$ cat src/rtl/series_pkg.sv
// ---------------------------------------------------------------------------
// series_pkg: shared state encoding, control bundle and decode. Rev 1.0
// ---------------------------------------------------------------------------
`default_nettype none

package series_pkg;

  localparam int DEFAULT_TERM_LIMIT = 16;
  localparam int DEFAULT_ITER_W     = 8;

  localparam logic [2:0] IDLE  = 3'd0;
  localparam logic [2:0] LOAD  = 3'd1;
  localparam logic [2:0] MULX  = 3'd2;
  localparam logic [2:0] MULC  = 3'd3;
  localparam logic [2:0] ACC   = 3'd4;
  localparam logic [2:0] DONE  = 3'd5;
  localparam logic [2:0] ABORT = 3'd6;

  typedef enum logic [2:0] {
    S_IDLE  = IDLE,
    S_LOAD  = LOAD,
    S_MULX  = MULX,
    S_MULC  = MULC,
    S_ACC   = ACC,
    S_DONE  = DONE,
    S_ABORT = ABORT
  } state_t;

  typedef struct packed {
    logic zx;
    logic initx;
    logic ldx;
    logic zt;
    logic initt;
    logic ldt;
    logic zr;
    logic initr;
    logic ldr;
    logic zc;
    logic ldc;
    logic enc;
    logic s0;
    logic busy;
    logic done;
  } ctrl_t;

  // Pure Moore decode; any code outside the enum yields an all-zero bundle.
  function automatic ctrl_t decode(state_t s);
    ctrl_t c;
    c = '0;
    case (s)
      S_LOAD: begin
        c.ldx   = 1'b1;
        c.initt = 1'b1;
        c.initr = 1'b1;
        c.zc    = 1'b1;
        c.busy  = 1'b1;
      end
      S_MULX: begin
        c.s0   = 1'b0;
        c.ldt  = 1'b1;
        c.busy = 1'b1;
      end
      S_MULC: begin
        c.s0   = 1'b1;
        c.ldt  = 1'b1;
        c.busy = 1'b1;
      end
      S_ACC: begin
        c.ldr  = 1'b1;
        c.enc  = 1'b1;
        c.busy = 1'b1;
      end
      S_DONE: begin
        c.done = 1'b1;
        c.busy = 1'b1;
      end
      S_ABORT: begin
        c.zx   = 1'b1;
        c.zt   = 1'b1;
        c.zr   = 1'b1;
        c.zc   = 1'b1;
        c.busy = 1'b1;
      end
      default: c = '0;
    endcase
    return c;
  endfunction

endpackage

`default_nettype wire

$ cat src/rtl/iter_watchdog.sv
// ---------------------------------------------------------------------------
// iter_watchdog: ACC iteration counter with terminal-limit flag. Rev 1.0
// ---------------------------------------------------------------------------
`default_nettype none

module iter_watchdog
  import series_pkg::*;
#(
  parameter int TERM_LIMIT = DEFAULT_TERM_LIMIT,
  parameter int ITER_W     = DEFAULT_ITER_W
) (
  input  logic clk,
  input  logic rst,
  input  logic clr,
  input  logic inc,
  output logic limit_hit
);

  localparam logic [ITER_W-1:0] ONE  = ITER_W'(1);
  // count + 1 == TERM_LIMIT is the same as count == TERM_LIMIT - 1 without widening.
  localparam logic [ITER_W-1:0] LAST = ITER_W'(TERM_LIMIT - 1);

  logic [ITER_W-1:0] count;

  always_ff @(posedge clk) begin
    if (rst || clr) begin
      count <= '0;
    end else if (inc) begin
      count <= count + ONE;
    end
  end

  assign limit_hit = (count == LAST);

endmodule

`default_nettype wire

$ cat src/rtl/series_controller.sv
// ---------------------------------------------------------------------------
// series_controller: Moore sequencer for the series-evaluation datapath. Rev 1.0
// ---------------------------------------------------------------------------
`default_nettype none

module series_controller
  import series_pkg::*;
#(
  parameter int TERM_LIMIT = DEFAULT_TERM_LIMIT,
  parameter int ITER_W     = DEFAULT_ITER_W
) (
  input  logic clk,
  input  logic rst,
  input  logic start,
  input  logic co,
  output logic zx,
  output logic initx,
  output logic ldx,
  output logic zt,
  output logic initt,
  output logic ldt,
  output logic zr,
  output logic initr,
  output logic ldr,
  output logic zc,
  output logic ldc,
  output logic enc,
  output logic s0,
  output logic busy,
  output logic done,
  output logic err
);

  state_t state;
  ctrl_t  ctrl;
  logic   limit_hit;
  logic   wd_clr;
  logic   wd_inc;

  assign wd_clr = (state == S_LOAD);
  assign wd_inc = (state == S_ACC);

  iter_watchdog #(
    .TERM_LIMIT (TERM_LIMIT),
    .ITER_W     (ITER_W)
  ) u_watchdog (
    .clk       (clk),
    .rst       (rst),
    .clr       (wd_clr),
    .inc       (wd_inc),
    .limit_hit (limit_hit)
  );

  always_ff @(posedge clk) begin
    if (rst) begin
      state <= S_IDLE;
      err   <= 1'b0;
    end else begin
      case (state)
        S_IDLE: begin
          if (start) begin
            state <= S_LOAD;
            err   <= 1'b0;
          end
        end
        S_LOAD: state <= S_MULX;
        S_MULX: state <= S_MULC;
        S_MULC: state <= S_ACC;
        S_ACC: begin
          // Terminal count wins over the watchdog when both land together.
          if (co) begin
            state <= S_DONE;
          end else if (limit_hit) begin
            state <= S_ABORT;
          end else begin
            state <= S_MULX;
          end
        end
        S_DONE: state <= S_IDLE;
        S_ABORT: begin
          state <= S_IDLE;
          err   <= 1'b1;
        end
        default: state <= S_IDLE;
      endcase
    end
  end

  assign ctrl  = decode(state);
  assign zx    = ctrl.zx;
  assign initx = ctrl.initx;
  assign ldx   = ctrl.ldx;
  assign zt    = ctrl.zt;
  assign initt = ctrl.initt;
  assign ldt   = ctrl.ldt;
  assign zr    = ctrl.zr;
  assign initr = ctrl.initr;
  assign ldr   = ctrl.ldr;
  assign zc    = ctrl.zc;
  assign ldc   = ctrl.ldc;
  assign enc   = ctrl.enc;
  assign s0    = ctrl.s0;
  assign busy  = ctrl.busy;
  assign done  = ctrl.done;

endmodule

`default_nettype wire

$ cat config.mk
export PLATFORM = asap7
export DESIGN_NAME = series_controller
export DESIGN_NICKNAME = d
export VERILOG_FILES = /design/src/rtl/series_pkg.sv /design/src/rtl/iter_watchdog.sv /design/src/rtl/series_controller.sv
export SDC_FILE = /design/constraint.sdc
export NUM_CORES = 1
export LEC_CHECK = 0
export BUFFER_PORTS_ARGS = -buffer_cell BUFx2_ASAP7_75t_R
export CAP_MARGIN = 20
export CORE_AREA = 0.5 0.5 5.4 5.6
export CORNER = WC
export CTS_CLUSTER_SIZE = 28
export DETAILED_ROUTE_END_ITERATION = 10
export DIE_AREA = 0 0 5.9 6.1
export GPL_TIMING_DRIVEN = 0
export PLACE_DENSITY = 0.72
export SLEW_MARGIN = 20
export SYNTH_ARGS = -nofsm -noshare
export SYNTH_HDL_FRONTEND = slang
export SYNTH_SLANG_ARGS = --single-unit
export TNS_END_PERCENT = 30
$ cat constraint.sdc
# times in ps, capacitances in fF
create_clock -name clk -period 378 [get_ports clk]
set_input_delay 18.9 -clock clk [delete_from_list [all_inputs] [get_ports clk]]
set_output_delay 18.9 -clock clk [all_outputs]
set_load 3 [all_outputs]
==> impl_metrics.csv, run 1 <==
group,metric,value,unit
detailed_routing,drc,0,
timing,finalCriticalPeriod,360,ps
critical_path,r2r_setup_slack,24,ps
timing,layout_setup_ws,18.4,ps
cts,clockBufferDepth,2,
layout,fillers,135,
cts,worstSkewPairLatency,61,ps
layout,antenna_cells,0,
timing,maxSlewViolCount,0,
timing,fin_setup_tns,0,ps
grt,grt_max_degree,11,
min_path,min_from,"co",
critical_path,required,359,ps
yosys,ys_warn_count,1,
critical_path,crit_path_start_kind,"flop",
layout,nets,123,
timing,fmax,2780,MHz
detailed_routing,viasPerCell,5.37,
yosys,netlist_area,11.1,µm²
layout,drive_above_1_share,0.508,
cts,h-tree-depth,1,
placement,hpwl,140,µm
cts,cts_setup_buffers,0,
detailed_routing,wl_m3,90,µm
detailed_routing,wl,182,µm
layout,fin_util,0.588,
layout,area_growth,24.8,%
power_and_ir_drop,p_per_area,5240,nW/µm²
critical_path,cp-end-kind,"output port",
status,status,"finished clean",
critical_path,critical_path_class,"flop to output port",
detailed_routing,drtIter0Drc,14,
placement,place_ws,28.5,ps
die,initial_core_util,0.471,
timing,setup_viol,0,
die,die_area,36.0,µm²
grt,first_global_vias,808,
die,io_pins,20,
die,num_rows,18,
timing,slew_headroom,0.804,
yosys,avgSynthCellArea,0.117,µm²
grt,grt_usage,0.0732,
cts,cts_buffers,3,
yosys,yosysTopAreaCell,"DFFHQNx1",
critical_path,crit_path_max_fanout,10,
placement,io_buffers,17,
detailed_routing,vias,827,
run,max_cap_viol_count,0,
detailed_routing,first_pass_iters,3,
timing,worst_pin_slew,62.6,ps
detailed_routing,wl_per_cell,1.18,µm
yosys,ys_top_cells_by_area,"DFFHQNx1 (31%), AND3x1 (7.9%), BUFx2 (5.9%), INVx1 (4.7%), OA21x2 (4.6%)",
grt,grt_pass1_wl,326,µm
critical_path,worstPathArrival,341,ps
yosys,synth_top_cell_area_share,0.315,
detailed_routing,postRouteAntennaNets,0,
yosys,synth_seq_cells,12,
die,coreArea,23.6,µm²
die,die_w,5.90,µm
cts,path_clk_slew,36,ps
power_and_ir_drop,leakage,208,nW
yosys,syn_inst,95,
yosys,ys_types,27,
placement,place_congestion,0.490,
critical_path,setup.worst_path.start,"state[1]$_SDFFE_PP0P_",
critical_path,worstReg2RegStart,"state[0]$_SDFFE_PP0P_",
timing,grt_setup_unrepaired,"false",
cts,root_buffer,"BUFx2",
power_and_ir_drop,ir_drop,2080,µV
yosys,ys_seq_area_frac,0.315,
min_path,min_path_type,"input pin to flop",
cts,cts_sinks,12,
timing,finalHoldViolations,0,
timing,clock_skew,4.27,ps
detailed_routing,wl_m2,66,µm
cts,cts_tree,"built",
layout,final_area,13.9,µm²
die,fp.dieH,6.10,µm
detailed_routing,wl_m4,14,µm
power_and_ir_drop,total_power,0.0000728,W
timing,period_share,0.951,
placement,dpl_cell_area,13.5,µm²
grt,grt_overflow,0,
synth_stat cells, drive strengths merged:
library cell	count
NOR2	1
AND3	10
XOR2	1
NOR3	2
OR5	3
INV	13
OA211	3
OA21	5
OR2	5
AND4	3
TIELO	1
AND2	5
OR3	5
DFFHQN	12
AO21	3
NAND2	2
OAI21	4
OR4	2
BUF	15
final timing paths:
| path | end | cells after the start |
|---|---|---|
| worst max-delay path | zc | 5 |
| worst min-delay path | state[0]$_SDFFE_PP0P_ | 3 |
| worst max register to register | u_watchdog.count[6]$_SDFFE_PP0P_ | 6 |
| worst min register to register | u_watchdog.count[1]$_SDFFE_PP0P_ | 2 |
logic make-up after synthesis:
group	share of synthesized area
xor gates and xnor gates	0.0144
other	0.00393
buffers and inverters	0.190
and+or+nand+nor	0.334
AOI/OAI and AO/OA	0.143
DFF	0.315
cell usage in the layout (no fill, tap or decap), types with 2 or more instances in the layout:
| cell type | instances |
|---|---|
| BUFx2 | 30 |
| DFFHQNx1 | 12 |
| INVx1 | 11 |
| AND3x1 | 10 |
| OR3x1 | 5 |
| OA21x2 | 5 |
| OR2x2 | 5 |
| AND2x2 | 4 |
| OAI21x1 | 4 |
| BUFx3 | 3 |
| OA211x2 | 3 |
| AO21x1 | 3 |
| BUFx4f | 2 |
| NAND2x1 | 2 |
| OR4x1 | 2 |
| AND4x1 | 2 |
| NOR3x1 | 2 |
| OR5x1 | 2 |
| TIELOx1 | 2 |
power by group:
group	internal, W	switching, W	leakage [nW]
Sequential	0.0000306	0.000000543	30.7
Clock	0.0000101	0.0000101	4.71
Combinational	0.0000103	0.0000110	172
area by class of cell:
class	instances	area, µm²	share of cell area
Multi-Input combinational cell	54	5.47	0.394
Sequential cell	12	3.50	0.252
Buffer	15	1.44	0.104
Timing Repair Buffer	18	1.31	0.0945
Tap cell	36	1.05	0.0756
Inverter	13	0.685	0.0494
Clock buffer	4	0.335	0.0242
Tie cell	2	0.0875	0.00630
per-layer routing:
layer	vias up	global-route usage	part of all wire
M1	353	-	-
M5	0	0.0467	0.060
M6	0	0	0
M7	-	0	0
M2	420	0.149	0.36
M3	38	0.137	0.49
M4	16	0.0296	0.077
stage by stage:
step           hold WS (ps)  instances
2_1_floorplan          29.1         96
3_3_place_gp           65.3        149
3_5_place_dp           65.2        149
4_1_cts                12.0        154
5_1_grt                9.85        154
6_report               13.5        154
what timing repair did:
item / CTS / global route
gates resized for setup: 0 / 1
hold buffers: 1 / 0
setup endpoints to repair: 0 / 2
hold endpoints to repair: 1 / 0
registers in the layout, indices dropped and copies added (netlist names):
register and count:
err 1, u_watchdog.count 8, state 3
worst max-delay path, cell delays in order, from the launching register on:
cell	delay (ps)
DFFHQNx1	90
BUFx4f	44
AND2x2	39
AND2x4	34
OR2x2	35
BUFx2	36
(Power assumes the default switching activity.)
==> run 2: changes to the inputs <==
--- a/config.mk
+++ b/config.mk
@@ -7,15 +7,17 @@
 export LEC_CHECK = 0
 export BUFFER_PORTS_ARGS = -buffer_cell BUFx2_ASAP7_75t_R
 export CAP_MARGIN = 20
-export CORE_AREA = 0.5 0.5 5.4 5.6
+export CORE_AREA = 0.5 0.5 4.9 5.9
 export CORNER = WC
 export CTS_CLUSTER_SIZE = 28
 export DETAILED_ROUTE_END_ITERATION = 10
-export DIE_AREA = 0 0 5.9 6.1
+export DIE_AREA = 0 0 5.4 6.4
 export GPL_TIMING_DRIVEN = 0
-export PLACE_DENSITY = 0.72
+export PLACE_DENSITY = 0.73
 export SLEW_MARGIN = 20
 export SYNTH_ARGS = -nofsm -noshare
 export SYNTH_HDL_FRONTEND = slang
+export SYNTH_HIERARCHICAL = 1
+export SYNTH_MINIMUM_KEEP_SIZE = 0
 export SYNTH_SLANG_ARGS = --single-unit
 export TNS_END_PERCENT = 30
==> run 2 against run 1 <==
Against the previous run:
- setup slack lost 14 ps
- critical endpoint is now state[2]$_SDFFE_PP0P_
- global-route usage down 0.91 points
- utilization up 2.3 points
- design area shrank 2.5%
- non-clock buffer count down 3
- combinational power is 11% higher
- highest routed layer unchanged
- critical path type is now flop to flop
- cell count is 7.1% lower
==> impl_metrics.csv, run 2 <==
group,metric,value,unit
detailed_routing,postRouteAntennaNets,0,
grt,grt_overflow,0,
yosys,synth_seq_cells,12,
die,initial_core_util,0.481,
run,max_cap_viol_count,0,
timing,grt_setup_unrepaired,"true",
power_and_ir_drop,total_power,0.0000752,W
power_and_ir_drop,p_switching,0.0000221,W
yosys,yosysMostFrequentCell,"DFFHQNx1",
detailed_routing,drtIter0Drc,16,
layout,largest_register_ffs,8,
timing,period_share,0.989,
timing,finalCriticalPeriod,374,ps
cts,root_buffer,"BUFx2",
timing,finalHoldViolations,0,
die,fp.dieH,6.40,µm
yosys,ys_top_cells_by_area,"DFFHQNx1 (33%), BUFx12f (7.4%), AND3x1 (6.6%), BUFx2 (4.8%), OA21x2 (4.8%)",
placement,place_congestion,0.479,
status,status,"finished clean",
die,num_rows,19,
grt,grt_max_degree,11,
placement,io_buffers,17,
timing,clock_skew,4.02,ps
yosys,avgSynthCellArea,0.133,µm²
placement,dpl.cell_count,136,
grt,grt_pass1_wl,277,µm
yosys,ys_types,28,
layout,antenna_cells,0,
die,io_pins,20,
power_and_ir_drop,switching_share,0.294,
grt,grt_usage,0.0641,
critical_path,critical_path_class,"flop to flop",
detailed_routing,drc,0,
layout,instances_no_fill,143,
layout,mostFrequentLayoutCells,"BUFx2 (30), DFFHQNx1 (12), AND3x1 (7), OR3x1 (5), OA21x2 (5)",
layout,top_register,"u_watchdog/count",
power_and_ir_drop,pwr-share-clk,0.266,
cts,cts_buffers,3,
timing,setup_viol,0,
timing,maxSlewViolCount,0,
timing,worst_pin_slew,88.6,ps
min_path,min_path_type,"input pin to flop",
die,die_w,5.40,µm
yosys,netlist_area,10.7,µm²
power_and_ir_drop,leakage,196,nW
timing,fmax,2670,MHz
yosys,yosysTopAreaCell,"DFFHQNx1",
cts,clockBufferDepth,2,
yosys,synth_common_cells,"DFFHQNx1 (12), AND3x1 (8), BUFx2 (7)",
yosys,async_reset_ff_frac,0,
cts,h-tree-depth,1,
cts,cts_tree,"built",
detailed_routing,first_pass_iters,2,
critical_path,crit_path_start_kind,"flop",
layout,layout.area.seq,3.50,µm²
critical_path,worstPathArrival,417,ps
yosys,ys.flop_type,"DFFHQNx1",
power_and_ir_drop,p_per_area,5560,nW/µm²
detailed_routing,wl,166,µm
layout,fillers,133,
layout,area_growth,26.9,%
detailed_routing,viasPerCell,5.36,
critical_path,cp-end-kind,"flop",
layout,reg.largest.list,"u_watchdog/count x8, state x3, err x1",
power_and_ir_drop,p_int,0.0000529,W
yosys,ys_seq_area_frac,0.328,
die,coreArea,22.2,µm²
layout,fin_util,0.611,
grt,first_global_vias,701,
placement,hpwl,120,µm
critical_path,r2r_setup_slack,4,ps
die,die_area,34.6,µm²
timing,slew_headroom,0.723,
layout,mostFrequentLayoutCell,"BUFx2",
power_and_ir_drop,pwr-share-comb,0.317,
critical_path,required,421,ps
detailed_routing,wl_per_cell,1.16,µm
layout,drive_above_1_share,0.552,
layout,nets,110,
cts,path_clk_slew,35,ps
critical_path,crit_path_max_fanout,6,
yosys,syn_inst,80,
cts,cts_sinks,12,
yosys,synth_top_cell_area_share,0.328,
layout,multi_input_area,5.44,µm²
detailed_routing,vias,766,
yosys,ys_warn_count,33,
cts,worstSkewPairLatency,61,ps
power_and_ir_drop,seqPwrFrac,0.417,
power_and_ir_drop,ir_drop,2010,µV
[run 2: changes by cell type after synthesis, sizes merged, moves of 2 or more]
| cell | change |
|---|---|
| BUF | -5 |
| NOR3 | -2 |
| INV | -5 |
| OR4 | +2 |
| OR2 | -3 |
| OA211 | -3 |
| XOR2 | +2 |
[run 2: cell type report]
cell class / instances / area share
buffer: 9 / 0.0722
clock buffer: 4 / 0.0248
inverter: 8 / 0.0399
multi-input combinational: 49 / 0.402
sequential: 12 / 0.259
tap: 38 / 0.0819
tie: 2 / 0.00647
timing repair buffer: 21 / 0.114
[run 2: what timing repair did]
action | CTS | global route
hold buffers | 1 | 0
setup buffers | 2 | 1
pin swaps | 1 | 6
endpoints found under the setup margin | 2 | 5
endpoints found under the hold margin | 1 | 0
resized for setup | 0 | 2
[run 2: layer usage]
metal | global-route usage | wire length, µm | up-vias
M1 | - | - | 318
M2 | 0.147 | 68 | 388
M3 | 0.115 | 77 | 51
M4 | 0.0256 | 16 | 9
M5 | 0.0312 | 4 | 0
M6 | 0 | 0 | 0
M7 | 0 | 0 | -
[run 2: kinds of logic after synthesis]
family,Yosys count,share of synthesized area
AOI/OAI and AO/OA,11,0.116
xor gates and xnor gates,3,0.0451
buffers and inverters,18,0.168
DFF,12,0.328
other,1,0.00410
and+or+nand+nor,35,0.338
[run 2: path summary, 6_finish.rpt]
path         depth (start not counted)                              from               endpoint
max                                  6  u_watchdog/count[1]$_SDFFE_PP0P_  state[2]$_SDFFE_PP0P_
min                                  3                               rst  state[1]$_SDFFE_PP0P_
max reg2reg                          6  u_watchdog/count[1]$_SDFFE_PP0P_  state[2]$_SDFFE_PP0P_
min reg2reg                          2                  err$_SDFFE_PP0P_       err$_SDFFE_PP0P_
[run 2: power by group through the flow]
| stage | Clock, W | Sequential, W | Combinational [W] |
|---|---|---|---|
| detailed placement | 0 | 0.0000328 | 0.0000240 |
| floorplan | 0 | 0.0000328 | 0.0000194 |
| finish | 0.0000200 | 0.0000314 | 0.0000238 |
| global placement | 0 | 0.0000328 | 0.0000239 |
| CTS | 0.0000202 | 0.0000316 | 0.0000246 |
| global route | 0.0000212 | 0.0000313 | 0.0000248 |
[run 2: per-stage QoR]
step | setup TNS (ps) | setup slack (ps) | cell area, µm² | hold WS, ps
5_1_grt | -7.08 | -3.48 | 13.5 | 2.06
6_report | 0 | 4.11 | 13.5 | 1.86
3_5_place_dp | -10.3 | -8.78 | 13.2 | 48.2
4_1_cts | -1.20 | -1.20 | 13.7 | 0.697
2_1_floorplan | 0 | 0.486 | 10.8 | 15.4
3_3_place_gp | -9.22 | -7.62 | 13.2 | 48.5
[run 2: critical path, cell delays in order (launching register included)]
cell and delay [ps]:
DFFHQNx1 111, OR4x1 71, INVx1 17, AND5x1 53
OR2x2 30, AND4x1 40, OA21x2 33
==> run 3: changes to the inputs <==
--- a/config.mk
+++ b/config.mk
@@ -7,17 +7,15 @@
 export LEC_CHECK = 0
 export BUFFER_PORTS_ARGS = -buffer_cell BUFx2_ASAP7_75t_R
 export CAP_MARGIN = 20
-export CORE_AREA = 0.5 0.5 4.9 5.9
+export CORE_AREA = 0.5 0.5 5 6
 export CORNER = WC
 export CTS_CLUSTER_SIZE = 28
 export DETAILED_ROUTE_END_ITERATION = 10
-export DIE_AREA = 0 0 5.4 6.4
+export DIE_AREA = 0 0 5.5 6.5
 export GPL_TIMING_DRIVEN = 0
 export PLACE_DENSITY = 0.73
 export SLEW_MARGIN = 20
 export SYNTH_ARGS = -nofsm -noshare
 export SYNTH_HDL_FRONTEND = slang
-export SYNTH_HIERARCHICAL = 1
-export SYNTH_MINIMUM_KEEP_SIZE = 0
 export SYNTH_SLANG_ARGS = --single-unit
 export TNS_END_PERCENT = 30
==> constraint.sdc (replaced) <==
# times in ps, capacitances in fF
create_clock -name clk -period 455 [get_ports clk]
set_input_delay 22.75 -clock clk [delete_from_list [all_inputs] [get_ports clk]]
set_output_delay 22.75 -clock clk [all_outputs]
set_load 3 [all_outputs]
==> run 3 against run 2 <==
Against the previous run:
- power fell by 20%
- sequential power fell by 18%
- highest routed layer unchanged
- count of clock-buffer cells in the layout did not move
==> impl_metrics.csv, run 3 (synthesized netlist as in run 1, its figures left out) <==
group,metric,value,unit
critical_path,cp-end-kind,"output port",
layout,mostFrequentLayoutCells,"BUFx2 (30), INVx1 (12), DFFHQNx1 (12), AND3x1 (10)",
critical_path,critical_path.endpoint,"ldr",
die,die_w,5.50,µm
cts,worstSkewPairLatency,60,ps
grt,grt_max_degree,11,
die,fp.dieH,6.50,µm
run,max_cap_viol_count,0,
detailed_routing,postRouteAntennaNets,0,
cts,cts_tree,"built",
grt,grt_pass1_wl,322,µm
cts,root_buffer,"BUFx2",
critical_path,worstReg2RegStart,"state[0]$_SDFFE_PP0P_",
die,die_area,35.8,µm²
timing,maxSlewViolCount,0,
cts,h-tree-depth,1,
die,num_rows,20,
detailed_routing,top_layer,"M5",
grt,grt_overflow,0,
critical_path,worstPathArrival,348,ps
power_and_ir_drop,ir_drop,2220,µV
cts,clockBufferDepth,2,
cts,cts_sinks,12,
detailed_routing,wl_m4,14,µm
cts,ctsHoldBuffers,1,
placement,place_congestion,0.476,
cts,cts_buffers,3,
cts,postCtsResizedCells,0,
critical_path,critical_path_class,"flop to output port",
critical_path,crit_path_start_kind,"flop",
layout,mostFrequentLayoutCell,"BUFx2",
critical_path,reg2reg_to,"u_watchdog.count[6]$_SDFFE_PP0P_",
critical_path,required,432,ps
detailed_routing,drc,0,
timing,grt_setup_unrepaired,"false",
critical_path,worst-r2r-cell-count,6,
layout,drive_above_1_share,0.500,
timing,worst_pin_slew,66.3,ps
die,io_pins,20,
detailed_routing,vias,865,
timing,clock_skew,3.81,ps
die,coreArea,23.9,µm²
timing,fmax,2690,MHz
grt,first_global_vias,762,
layout,layout.area.seq,3.50,µm²
timing,fin_setup_tns,0,ps
critical_path,crit_path_max_fanout,10,
cts,cts_setup_buffers,0,
detailed_routing,drtIter0Drc,17,
timing,worst_hold_slack,17.1,ps
min_path,min_path_type,"input pin to flop",
detailed_routing,wl_m2,62,µm
detailed_routing,wl_per_cell,1.16,µm
critical_path,setup.worst_path.start,"state[2]$_SDFFE_PP0P_",
timing,slew_headroom,0.793,
grt,grt_usage,0.0721,
placement,io_buffers,17,
layout,multi_input_area,5.47,µm²
timing,finalCriticalPeriod,371,ps
detailed_routing,viasPerCell,5.47,
layout,area_growth,25.7,%
power_and_ir_drop,p_per_area,4310,nW/µm²
timing,finalHoldViolations,0,
status,status,"finished clean",
layout,largest_register_ffs,8,
layout,top_register,"u_watchdog.count",
power_and_ir_drop,leakage,207,nW
detailed_routing,wl,184,µm
min_path,min_from,"co",
layout,fillers,141,
detailed_routing,wl_m3,96,µm
cts,path_clk_slew,35,ps
layout,reg.largest.list,"u_watchdog.count x8, state x3, err x1",
placement,hpwl,144,µm
layout,antenna_cells,0,
layout,nets,123,
detailed_routing,first_pass_iters,2,
timing,setup_viol,0,
critical_path,r2r_setup_slack,99,ps
timing,period_share,0.816,
die,initial_core_util,0.465,
==> run 3: changes by cell type in the layout (fill, tap and decap cells not counted), sizes merged, moves of 2 or more <==
cell,previous run,this run
NOR3,0,2
XOR2,3,1
INV,8,13
BUF,34,37
OA211,0,3
OR2,2,5
OR4,4,2
==> run 3: area by class of cell <==
cell class / count / area share
multi-input combinational: 54 / 0.391
sequential: 12 / 0.250
buffer: 15 / 0.103
timing repair buffer: 18 / 0.0938
tap: 40 / 0.0834
inverter: 13 / 0.0480
clock buffer: 4 / 0.0240
tie: 2 / 0.00626
==> run 3: critical path: stages (launching register included) <==
cell and delay, ps:
DFFHQNx1 79, BUFx3 43, INVx1 34, AND3x1 43, BUFx3 29, BUFx2 26, BUFx2 32
==> run 3: report_power, final <==
group / internal, W / switching [W]
registers: 0.0000254 / 0.000000463
logic: 0.00000853 / 0.00000898
clock network: 0.00000837 / 0.00000826
==> run 3: worst min-delay path by stage <==
stage | end | cells after the start
final | state[0]$_SDFFE_PP0P_ | 3
after global routing | state[0]$_SDFFE_PP0P_ | 3
after floorplan | err$_SDFFE_PP0P_ | 2
after detailed placement | err$_SDFFE_PP0P_ | 3
after CTS | state[0]$_SDFFE_PP0P_ | 3
after global placement | err$_SDFFE_PP0P_ | 3
==> run 3: through the flow <==
step / total power (W) / setup WS (ps) / instances / utilization / cell area (µm²)
6_report: 0.0000603 / 83.9 / 158 / 0.585 / 14.0
2_1_floorplan: 0.0000408 / 115 / 96 / - / 11.2
4_1_cts: 0.0000607 / 82.0 / 158 / 0.585 / 14.0
3_3_place_gp: 0.0000444 / 107 / 153 / 0.568 / 13.6
5_1_grt: 0.0000622 / 72.7 / 158 / 0.585 / 14.0
3_5_place_dp: 0.0000444 / 103 / 153 / 0.568 / 13.6
==> run 3: metal layers <==
| metal | global-route usage | vias up |
|---|---|---|
| M1 | - | 353 |
| M7 | 0 | - |
| M2 | 0.146 | 451 |
| M6 | 0 | 0 |
| M3 | 0.144 | 45 |
| M5 | 0.0402 | 0 |
| M4 | 0.0239 | 16 |
